**src/rtl/ps2_rx_decoder.sv**
```systemverilog
// PS/2 device-to-host receiver: synchronizes and filters the raw lines, deframes
// 11-bit frames and strips set-2 E0/F0 prefixes to yield one strobed make code per key press.
module ps2_rx_decoder #(
   parameter int FILTER_LEN     = 8,
   parameter int TIMEOUT_CYCLES = 50000
) (
   input  logic       clk,
   input  logic       rst,
   input  logic       ps2_clk,
   input  logic       ps2_data,
   output logic [7:0] ps2_code,
   output logic       code_valid,
   output logic       ps2_ext,
   output logic       frame_err
);

   localparam int FCW = (FILTER_LEN > 1) ? $clog2(FILTER_LEN + 1) : 1;
   localparam int TCW = $clog2(TIMEOUT_CYCLES + 1);

   typedef enum logic [1:0] {
      S_IDLE,
      S_DATA,
      S_PARITY,
      S_STOP
   } state_t;

   logic           clk_meta_q, clk_sync_q;
   logic           data_meta_q, data_sync_q;
   logic           filt_q, filt_d;
   logic [FCW-1:0] filt_cnt_q, filt_cnt_d;
   logic           fall;

   state_t         state_q;
   logic [2:0]     bit_cnt_q;
   logic [7:0]     shift_q;
   logic           parity_q;
   logic [TCW-1:0] tmo_q;
   logic           brk_q, ext_q;
   logic [7:0]     code_q;
   logic           code_ext_q;
   logic           code_valid_q, frame_err_q;

   // Idle level of both PS/2 lines is high, so the synchronizers reset to 1.
   always_ff @(posedge clk or posedge rst) begin
      if (rst) begin
         clk_meta_q  <= 1'b1;
         clk_sync_q  <= 1'b1;
         data_meta_q <= 1'b1;
         data_sync_q <= 1'b1;
      end else begin
         // NOTE: non-blocking assignments keep the two flops a true 2-stage chain.
         clk_meta_q  <= ps2_clk;
         clk_sync_q  <= clk_meta_q;
         data_meta_q <= ps2_data;
         data_sync_q <= data_meta_q;
      end
   end

   always_comb begin
      // NOTE: defaults first so every path assigns both outputs and no latch is inferred.
      filt_d     = filt_q;
      filt_cnt_d = '0;
      if (clk_sync_q != filt_q) begin
         if (filt_cnt_q == FCW'(FILTER_LEN - 1)) begin
            filt_d = clk_sync_q;
         end else begin
            filt_cnt_d = filt_cnt_q + FCW'(1);
         end
      end
   end

   assign fall = filt_q & ~filt_d;

   always_ff @(posedge clk or posedge rst) begin
      if (rst) begin
         filt_q     <= 1'b1;
         filt_cnt_q <= '0;
      end else begin
         filt_q     <= filt_d;
         filt_cnt_q <= filt_cnt_d;
      end
   end

   always_ff @(posedge clk or posedge rst) begin
      if (rst) begin
         state_q      <= S_IDLE;
         bit_cnt_q    <= '0;
         shift_q      <= '0;
         parity_q     <= 1'b0;
         tmo_q        <= '0;
         brk_q        <= 1'b0;
         ext_q        <= 1'b0;
         code_q       <= 8'hF0;
         code_ext_q   <= 1'b0;
         code_valid_q <= 1'b0;
         frame_err_q  <= 1'b0;
      end else begin
         code_valid_q <= 1'b0;
         frame_err_q  <= 1'b0;

         // A fall in the same cycle as the timeout wins and restarts the count.
         if (state_q == S_IDLE || fall) begin
            tmo_q <= '0;
         end else if (tmo_q == TCW'(TIMEOUT_CYCLES)) begin
            tmo_q       <= '0;
            state_q     <= S_IDLE;
            frame_err_q <= 1'b1;
         end else begin
            tmo_q <= tmo_q + TCW'(1);
         end

         if (fall) begin
            unique case (state_q)
               S_IDLE: begin
                  if (!data_sync_q) begin
                     state_q   <= S_DATA;
                     bit_cnt_q <= '0;
                  end
               end
               S_DATA: begin
                  shift_q   <= {data_sync_q, shift_q[7:1]};
                  bit_cnt_q <= bit_cnt_q + 3'd1;
                  if (bit_cnt_q == 3'd7) begin
                     state_q <= S_PARITY;
                  end
               end
               S_PARITY: begin
                  parity_q <= data_sync_q;
                  state_q  <= S_STOP;
               end
               S_STOP: begin
                  state_q <= S_IDLE;
                  if (data_sync_q && (^{shift_q, parity_q})) begin
                     if (shift_q == 8'hF0) begin
                        brk_q <= 1'b1;
                     end else if (shift_q == 8'hE0) begin
                        ext_q <= 1'b1;
                     end else if (brk_q) begin
                        brk_q <= 1'b0;
                        ext_q <= 1'b0;
                     end else begin
                        code_q       <= shift_q;
                        code_ext_q   <= ext_q;
                        code_valid_q <= 1'b1;
                        ext_q        <= 1'b0;
                     end
                  end else begin
                     frame_err_q <= 1'b1;
                  end
               end
               default: state_q <= S_IDLE;
            endcase
         end
      end
   end

   assign ps2_code   = code_q;
   assign ps2_ext    = code_ext_q;
   assign code_valid = code_valid_q;
   assign frame_err  = frame_err_q;

endmodule

```
**config.mk**
```make
export PLATFORM = ihp-sg13g2
export DESIGN_NAME = ps2_rx_decoder
export DESIGN_NICKNAME = d
export VERILOG_FILES = /design/src/rtl/ps2_rx_decoder.sv
export SDC_FILE = /design/constraint.sdc
export NUM_CORES = 1
export LEC_CHECK = 0
export BUFFER_PORTS_ARGS = -buffer_cell sg13g2_buf_2
export CAP_MARGIN = 20
export CORE_MARGIN = 20
export CORE_UTILIZATION = 40
export DETAILED_ROUTE_END_ITERATION = 10
export PLACE_DENSITY = 0.55
export REMOVE_ABC_BUFFERS = 1
export SYNTH_ARGS = -nofsm -noshare
export SYNTH_HDL_FRONTEND = slang
export SYNTH_SLANG_ARGS = --single-unit
export TNS_END_PERCENT = 5
```
**constraint.sdc**
```tcl
create_clock -name clk -period 2.2 [get_ports clk]
set_input_delay 0 -clock clk [delete_from_list [all_inputs] [get_ports clk]]
set_output_delay 0 -clock clk [all_outputs]
set_load 0.02 [all_outputs]
```
* After elaboration in Yosys (flattened, before gate mapping) *
Index checks and enable logic that the tools add are counted.

word-level totals
  output and inout bits = 11
  bits of input ports = 4
  word-level logic and storage cells = 75
  flip-flop bits (word level) = 52

cells by class
  add/subtract/negate cells = 3
  bitwise gates (word level) = 5
  reductions and logical operators = 11
  equal/unequal tests = 11
  multiplexer cells = 28

operators with widths
  cell                   count
  $mux 16                2
  $add 16x1->16 const B  1
  $eq 16x16->1 const B   1
  $eq 8x8->1 const B     2
  $mux 1                 16
  $mux 2                 5
  $reduce_xor 9->1       1
  $mux 4                 2
  $pmux 2 s4             1
  $reduce_and 4->1       2
  $pmux 3 s2             1
  $reduce_and 6->1       1
  $add 4x1->4 const B    1
  $eq 2x2->1 const B     2
  $eq 4x3->1 const B     1
  $ne 2x2->1 const B     2
  $not 1->1              4
  $reduce_and 2->1       2
  $add 3x1->3 const B    1
  $eq 3x3->1 const B     1
  $mux 3                 1
  $reduce_and 3->1       1
  $eq 2x1->1 const B     1
  $logic_not 2->1        1
  5 further kinds        5

* Depth between registers and ports, before layout *
Gate-level depths: netlist of the first run.

  depth after elaboration = 10
  mapped depth = 7
  depth with buffers taken out = 6

* Worst setup path after synthesis of the first run *
No wires, ideal clock.

  path type = reg-to-reg
  start point = register shift_q[4]
  end point = register code_q[0] (netlist: ps2_code[0])
  stages on the path, launching flop included = 8
  arrival time = 1.096 ns
  path buffers = 1
  setup slack = 0.982 ns
  period minus slack after synthesis = 1.218 ns
  required time = 2.078 ns
  cells stage by stage = dfrbpq_1 xnor2_1 xnor2_1 xnor2_1 mux2_2 nand4_1 buf_4 mux2_1

between the ends
  longest elaborated chain between the ends = 3

RTL lines
  what                                                                    RTL line  source
  start, declared                                                         35        logic [7:0] shift_q;
  start signal, assigned                                                  121       shift_q <= {data_sync_q, shift_q[7:1]};
  $eq 8x8->1 (tied with other cells)                                      136       end else if (shift_q == 8'hE0) begin
  $not 1->1 (no source line) / $logic_and 1x1->1 (equally long branches)  -
  $reduce_and 6->1 (no source line) *                                     -
  end signal, assigned                                                    142       code_q <= shift_q;
  end, declared                                                           39        logic [7:0] code_q;

Mark *: on every way between the ends. The rest lies on a longest branch, timed or not.
A chain may end at the register's enable or synchronous reset.

* Worst setup path after layout of the first run *
  start point = register filt_cnt_q[0]
  end point = register code_q[5] (netlist: ps2_code[5])

between the ends
  longest elaborated chain between the ends = 6

RTL lines
  what                               RTL line  source
  start, declared                    30        logic [FCW-1:0] filt_cnt_q, filt_cnt_d;
  start signal, assigned             80        filt_cnt_q <= filt_cnt_d;
  $eq 4x3->1                         64        if (filt_cnt_q == FCW'(FILTER_LEN - 1)) begin
  $mux 1                             64
  $mux 1                             63        if (clk_sync_q != filt_q) begin
  $not 1->1                          72        assign fall = filt_q & ~filt_d;
  $and 1x1->1                        72
  $reduce_and 6->1 (no source line)  -

Every way passes these cells.

==> reports/metrics.yaml, run 1 <==
outcome:
  status: "complete, no violations"
yosys:
  post-synth-top-count-cell: "dfrbpq_1"
  synth_area_per_cell_um2: 19.12
  ys_ff_latch: 52
  synthFlopType: "dfrbpq_1"
  synth_common_cells: "dfrbpq_1, nor2_1, nand2_1"
  syn_inst: 224
  syn_area_um2: 4282
  synth_top_cell_area_share_pct: 59.49
  synth_area_leaders: "dfrbpq_1, xnor2_1, mux2_1"
  seq_area_frac_synth_pct: 59.49
  synth-warning-count: 1
  yosys.area.top_type: "dfrbpq_1"
  ys_types: 29
final_layout:
  area_growth_pct: 8.390
  nNetsFinal: 263
  fin_cells: 261
  diodes: 0
  drive_gt1_share_pct: 11.88
timing:
  slew_headroom_pct: 87.94
  drv_fanout: 0
  fmax_ghz: 0.6486
  whs_ns: 0.06096
  clock_skew_ns: 0.007293
  min_period_ns: 1.542
  setup_tns_ns: 0
  slew_violations: 0
  setup-violations-final: 0
  finalHoldViolCount: 0
  worst-slew-pin-transition_ns: 0.3024
  final.period_utilization_pct: 70.09
  rsz0062_at_grt: "false"
clock_tree:
  clock-root-buffer: "buf_4"
  cts.sinks: 52
  clk_latency_ns: 0.23
  ctsLongestPathBuffers: 2
  cts.reportedPaths.clkPinSlew_ns: 0.05
  cts-resized-gates: 0
  cts_tree: "built"
  htreeDepth: 3
  cts_buffers: 9
worst_setup_path:
  r2r_setup_slack_ns: 0.66
  crit_required_ns: 2.31
  r2r-start: "filt_cnt_q[0]"
  critPathArrivalTime_ns: 1.66
  critPathCaptureType: "register"
  r2r_cells: 7
  cp_slowest_cell: "nor3_2"
  crit_buf_inv: 2
  cp.depth: 7
  cp_top_family: "simple AND/OR/NAND/NOR gates"
  criticalPathCategory: "register to register"
  r2r-end: "ps2_code[5]"
  startpoint_type: "register"
  crit_path_start: "filt_cnt_q[0]"
  critPathMaxStageDelay_ns: 0.23
  path_cells: "nand3_1 -> nor3_2 -> inv_2 -> nor2_2 -> nand4_1 -> buf_1 -> mux2_1"
  cp_max_fo: 8
placed_design:
  gp_congestion: 0.4628
  port_buffers: 14
  post-place-cells: 246
  hpwl_um: 4211
grt:
  grt_pass1_vias: 1643
  grt_antenna_before_repair: 0
  grt_max_degree: 9
  grt_overflow: 0
  grt_pass1_wl_um: 9417
  grtUsageTotal_pct: 4.128
drt:
  drt_iter0_drc: 42
  via_per_inst: 5.739
  drc: 0
  wl_per_cell_um: 21.57
  wl_um: 5629
  first_pass_iters: 3
  vias: 1498
  ant_nets: 0
floorplan:
  dieArea_um2: 20580
  dieHeight_um: 143.5
  io_pins: 15
  initial_core_util_pct: 42.22
  die_w_um: 143.5
  taps: 0
  core_area_um2: 10140
  num_rows: 26
pwr:
  irDropWorstVdd_v: 0.003717
  powerDensity_nw_per_um2: 384.9
  leakage_nw: 357.2
flow_run:
  cap_violations: 0
min_path:
  holdCritPathClass: "input port to async pin"
cell type report:
type / count / area (µm²)
inverters: 21 / 117.9
flip-flops and latches: 52 / 2547
multi-input cells: 147 / 1577
clock inverters: 4 / 21.77
fillers: 618 / 5501
repair buffers: 28 / 246.8
clock buffers: 9 / 130.6
layout by cell type (no fill, tap or decap), drive strengths merged:
cell type,instances
xnor2,17
nand3b,1
nand2b,3
nor3,4
dlygate4sd3,2
o21ai,19
nand4,5
nand2,22
nor4,5
buf,35
nand3,10
and4,1
a22oi,2
dfrbpq,52
xor2,9
mux2,13
a21oi,2
or2,1
and2,4
nor2,27
inv,25
and3,2
per-layer routing:
| layer | GRT usage [%] | vias to the layer above | wire, µm | share of wire [%] |
|---|---|---|---|---|
| Metal3 | 7.058 | 4 | 2598 | 46 |
| Metal5 | 0 | - | 0 | 0 |
| Metal4 | 0 | 0 | 9 | 0.16 |
| Metal1 | - | 853 | - | - |
| Metal2 | 9.747 | 641 | 3021 | 54 |
metrics by stage:
stage / area [µm²] / utilization (%) / power (mW) / setup slack [ns]
6_report: 4641 / 45.76 / 1.786 / 0.6581
5_1_grt: 4641 / 45.76 / 1.849 / 0.5032
4_1_cts: 4641 / 45.76 / 1.804 / 0.6510
3_5_place_dp: 4456 / 43.94 / 1.449 / 0.6548
3_3_place_gp: 4456 / 43.94 / 1.449 / 0.7297
2_1_floorplan: 4242 / - / 1.422 / 0.6976
repair_timing:
item / in CTS / in global routing
hold buffers: 2 / 0
hold endpoints to repair: 2 / 0
setup buffers: 0 / 0
power breakdown:
part / switching, mW / internal (mW) / total [mW]
clock: 0.199 / 0.156 / 0.356
combinational: 0.0500 / 0.0343 / 0.0843
sequential: 0.0217 / 1.32 / 1.35
kinds of logic (layout without fill, tap and decap cells):
group           after synthesis  count (layout)  synth area share, %
buf+inv                      25              62                3.687
mux                          13              13                5.551
flops                        52              52                59.49
xor+xnor                     26              26                8.814
compound gates               23              23                4.956
simple gates                 85              85                17.50
sequential cells by signal, summed over array words and instances (netlist names), 2 cells and up:
signal      count
tmo_q          16
ps2_code        8
shift_q         8
filt_cnt_q      4
bit_cnt_q       3
state_q         2
worst max-delay path by stage:
stage             endpoint
6_report       ps2_code[5]
4_1_cts        ps2_code[5]
3_3_place_gp   ps2_code[1]
2_1_floorplan  ps2_code[0]
3_5_place_dp   ps2_code[5]
5_1_grt        ps2_code[6]
No activity file was read; power rests on OpenSTA's default activity.
==> run 2: changes to the inputs <==
==> constraint.sdc (replaced) <==
create_clock -name clk -period 1.6 [get_ports clk]
set_input_delay 0 -clock clk [delete_from_list [all_inputs] [get_ports clk]]
set_output_delay 0 -clock clk [all_outputs]
set_load 0.02 [all_outputs]
==> reports/metrics.yaml, run 2 (synthesis results as in run 1) <==
pwr:
  powerDensity_nw_per_um2: 520.9
  leakage_nw: 354.8
  irDropWorstVdd_v: 0.002972
  power.total_mw: 2.462
min_path:
  holdCritPathClass: "input port to async pin"
timing:
  drv_fanout: 0
  rsz0062_at_grt: "false"
  setup-violations-final: 0
  worst-slew-pin-transition_ns: 0.2868
  finalHoldViolCount: 0
  slew_headroom_pct: 88.56
  clock_skew_ns: 0.005042
  fmax_ghz: 0.7334
  min_period_ns: 1.363
  slew_violations: 0
  setup_slack_ns: 0.2365
  whs_ns: 0.09751
  final.period_utilization_pct: 85.22
  setup_tns_ns: 0
floorplan:
  io_pins: 15
  dieHeight_um: 143.5
  die_w_um: 143.5
  taps: 0
  core_area_um2: 10140
  num_rows: 26
  dieArea_um2: 20580
  initial_core_util_pct: 42.22
clock_tree:
  cts.sinks: 52
  cts_buffers: 9
  cts_tree: "built"
  htreeDepth: 3
  ctsLongestPathBuffers: 2
  cts.reportedPaths.clkPinSlew_ns: 0.05
  clk_latency_ns: 0.23
  clock-root-buffer: "buf_4"
final_layout:
  area_growth_pct: 10.38
  utilization_pct: 46.60
  largest_register_ff_count: 16
  fin_cells: 270
  largest_register: "tmo_q"
  final_area_um2: 4727
  nNetsFinal: 272
  ff_latch_area_um2: 2547
  diodes: 0
  multi_input_area_um2: 1577
  layout.cells.most_common_list: "dfrbpq_1, nor2_1, inv_1"
  layout.cells.most_common: "dfrbpq_1"
  drive_gt1_share_pct: 12.59
  fillers: 613
drt:
  wl_per_cell_um: 21.16
  drc: 0
  wl_um: 5714
  via_per_inst: 5.693
  first_pass_iters: 2
  vias: 1537
  ant_nets: 0
  drt_iter0_drc: 65
worst_setup_path:
  crit_required_ns: 1.72
  startpoint_type: "register"
  critPathArrivalTime_ns: 1.48
  cp_max_fo: 5
  critPathCaptureType: "register"
  criticalPathCategory: "register to register"
placed_design:
  post-place-cells: 253
  dp_worst_setup_slack_ns: 0.06569
  hpwl_um: 4322
  dpl_cell_area_um2: 4525
  port_buffers: 14
  gp_congestion: 0.4677
grt:
  grt_pass1_vias: 1650
  grt_antenna_before_repair: 0
  grt_pass1_wl_um: 9496
  grt_overflow: 0
  grt_max_degree: 9
  grtUsageTotal_pct: 4.158
flow_run:
  cap_violations: 0
outcome:
  status: "complete, no violations"
[run 2: cell types whose count changed in the layout (fill, tap and decap cells not counted)]
cell / delta
buf_2: +2
buf_1: +6
buf_8: +1
[run 2: layout make-up]
class	count	share of cell area, %
clock buffer	9	2.764
clock inverter	4	0.4607
inverter	21	2.495
multi-input combinational	147	33.36
sequential	52	53.90
timing repair buffer	37	7.025
[run 2: worst paths after layout]
kind / startpoint / end / slack, ns / cells after the start
min in group clk: clk_meta_q / clk_sync_q / 0.20 / 0
max in group asynchronous: rst / shift_q[5] / 1.00 / 4
hold reg to reg: clk_meta_q / clk_sync_q / 0.20 / 0
hold / removal: rst / tmo_q[4] / 0.1 / 2
setup reg to reg: shift_q[4] / ps2_ext / 0.24 / 8
setup / recovery: shift_q[4] / ps2_ext / 0.24 / 8
[run 2: worst max-delay path, stage by stage, from the launching register on]
cell and delay [ns]:
dfrbpq_1 0.23, xnor2_1 0.12, xnor2_1 0.11, xnor2_1 0.14, mux2_2 0.23, nand4_1 0.07, buf_2 0.10, buf_1 0.09
mux2_1 0.16
[run 2: repair_timing]
| action | in CTS | in global routing |
|---|---|---|
| hold endpoints to repair | 2 | 0 |
| endpoints found under the setup margin | 0 | 6 |
| setup buffers | 0 | 2 |
| hold buffers | 2 | 0 |
| gates resized for setup | 0 | 0 |
[run 2: routing by layer]
| layer | share of wire, % | routed length (µm) | GRT usage (%) | up-vias |
|---|---|---|---|---|
| Metal1 | - | - | - | 870 |
| Metal2 | 52 | 2989 | 9.448 | 663 |
| Metal3 | 47 | 2699 | 7.391 | 4 |
| Metal4 | 0.44 | 25 | 0 | 0 |
| Metal5 | 0 | 0 | 0 | - |
[run 2: power breakdown]
group | switching (mW) | internal [mW] | total, mW
Sequential | 0.0332 | 1.82 | 1.85
Clock | 0.279 | 0.215 | 0.494
Combinational | 0.0653 | 0.0480 | 0.113
==> run 3: changes to the inputs <==
--- a/config.mk
+++ b/config.mk
@@ -10,7 +10,7 @@
 export CORE_MARGIN = 20
 export CORE_UTILIZATION = 40
 export DETAILED_ROUTE_END_ITERATION = 10
-export PLACE_DENSITY = 0.55
+export GPL_ROUTABILITY_DRIVEN = 0
 export REMOVE_ABC_BUFFERS = 1
 export SYNTH_ARGS = -nofsm -noshare
 export SYNTH_HDL_FRONTEND = slang
==> constraint.sdc (replaced) <==
create_clock -name clk -period 1.6 [get_ports clk]
set_input_delay 0.24 -clock clk [delete_from_list [all_inputs] [get_ports clk]]
set_output_delay 0.24 -clock clk [all_outputs]
set_load 0.02 [all_outputs]
==> reports/metrics.yaml, run 3 (synthesis results as in run 1) <==
grt:
  grtUsageTotal_pct: 4.103
  gr-usage-metal3_pct: 6.917
  grt_overflow: 0
  grt_antenna_before_repair: 0
  grt_pass1_wl_um: 9367
  grt_pass1_vias: 1668
  grt_max_degree: 9
  metal2_usage_pct: 9.816
  grt-busiest-layer: "Metal2"
  use_metal4_pct: 0
worst_setup_path:
  cpMostUsedCell: "xnor2_1"
  cp_slowest_cell: "mux2_2"
  critPathArrivalTime_ns: 1.45
  path_cells: "xnor2_1 -> xnor2_1 -> xnor2_1 -> mux2_2 -> nand4_1 -> buf_1 -> mux2_1"
  critPathMaxStageDelay_ns: 0.23
  cp_max_fo: 5
  startpoint_type: "register"
  crit_required_ns: 1.72
  criticalPathCategory: "register to register"
  critPathCaptureType: "register"
pwr:
  powerDensity_nw_per_um2: 526.3
  power.total_mw: 2.462
  irDropWorstVdd_v: 0.005464
  leakage_nw: 357.4
floorplan:
  core_area_um2: 10140
  dieArea_um2: 20580
  dieHeight_um: 143.5
  io_pins: 15
  initial_core_util_pct: 42.22
  num_rows: 26
  taps: 0
  die_w_um: 143.5
drt:
  ant_nets: 0
  drt_iter0_drc: 74
  wl_um: 5584
  vias: 1538
  wl_per_cell_um: 20.99
  drc: 0
  first_pass_iters: 3
  via_per_inst: 5.782
outcome:
  status: "complete, no violations"
placed_design:
  hpwl_um: 4252
  port_buffers: 14
  dpl_cell_area_um2: 4518
clock_tree:
  cts_buffers: 9
  cts.sinks: 52
  cts.hold.buffers_added: 0
  cts-resized-gates: 0
  cts.reportedPaths.clkPinSlew_ns: 0.05
  htreeDepth: 3
  clock-root-buffer: "buf_4"
  cts_setup_buffers: 0
  ctsLongestPathBuffers: 2
  cts_tree: "built"
  clk_latency_ns: 0.23
timing:
  clock_skew_ns: 0.006492
  setup-violations-final: 0
  worst-slew-pin-transition_ns: 0.2650
  finalHoldViolCount: 0
  drv_fanout: 0
  min_period_ns: 1.334
  slew_violations: 0
  fmax_ghz: 0.7495
  setup_tns_ns: 0
  slew_headroom_pct: 89.43
  rsz0062_at_grt: "false"
  final.period_utilization_pct: 83.39
final_layout:
  diodes: 0
  largest_register_ff_count: 16
  layout.cells.most_common: "dfrbpq_1"
  nNetsFinal: 268
  utilization_pct: 46.12
  largest_register: "tmo_q"
  final_area_um2: 4678
  area_growth_pct: 9.237
  layout.cells.most_common_list: "dfrbpq_1, nor2_1, inv_1"
  drive_gt1_share_pct: 12.41
flow_run:
  cap_violations: 0
min_path:
  holdCritPathClass: "input port to register"
[run 3: critical path, delay by kind of cell, from the launching register on]
kind | cells | cell delay [ns]
AND/OR/NAND/NOR | 1 | 0.07
multiplexers | 2 | 0.41
XOR/XNOR | 3 | 0.36
buffers and inverters | 1 | 0.15
flip-flops | 1 | 0.22
[run 3: metal layers]
metal | vias to the layer above | wire length [µm]
Metal1 | 866 | -
Metal2 | 664 | 2939
Metal3 | 8 | 2617
Metal4 | 0 | 27
Metal5 | - | 0
[run 3: where the power goes]
group	switching, mW	internal, mW
combinational	0.0698	0.0476
sequential	0.0299	1.82
clock	0.278	0.215
total	0.378	2.08
[run 3: final cells by class]
class / count / area [µm²]
Timing Repair Buffer: 33 / 283.0
Fill cell: 603 / 5465
Inverter: 21 / 117.9
Sequential cell: 52 / 2547
Clock inverter: 4 / 21.77
Multi-Input combinational cell: 147 / 1577
Clock buffer: 9 / 130.6
[run 3: final timing paths]
kind	start	slack, ns	end	depth (start not counted)
setup / recovery	shift_q[4]	0.27	ps2_code[1]	7
hold / removal	ps2_data	0.10	data_meta_q	2
setup reg to reg	shift_q[4]	0.27	ps2_code[1]	7
hold reg to reg	clk_meta_q	0.20	clk_sync_q	0
max in group asynchronous	rst	0.81	clk_sync_q	4
min in group asynchronous	rst	0.36	state_q[0]	2
[run 3: through the flow]
stage	instances	hold WS, ns	setup WS, ns
floorplan	220	0.1836	0.09760
global placement	252	0.1841	0.09520
detailed placement	252	0.1842	0.08169
CTS	265	0.09323	0.05815
global route	266	0.07865	0.1627
finish	266	0.1041	0.2658
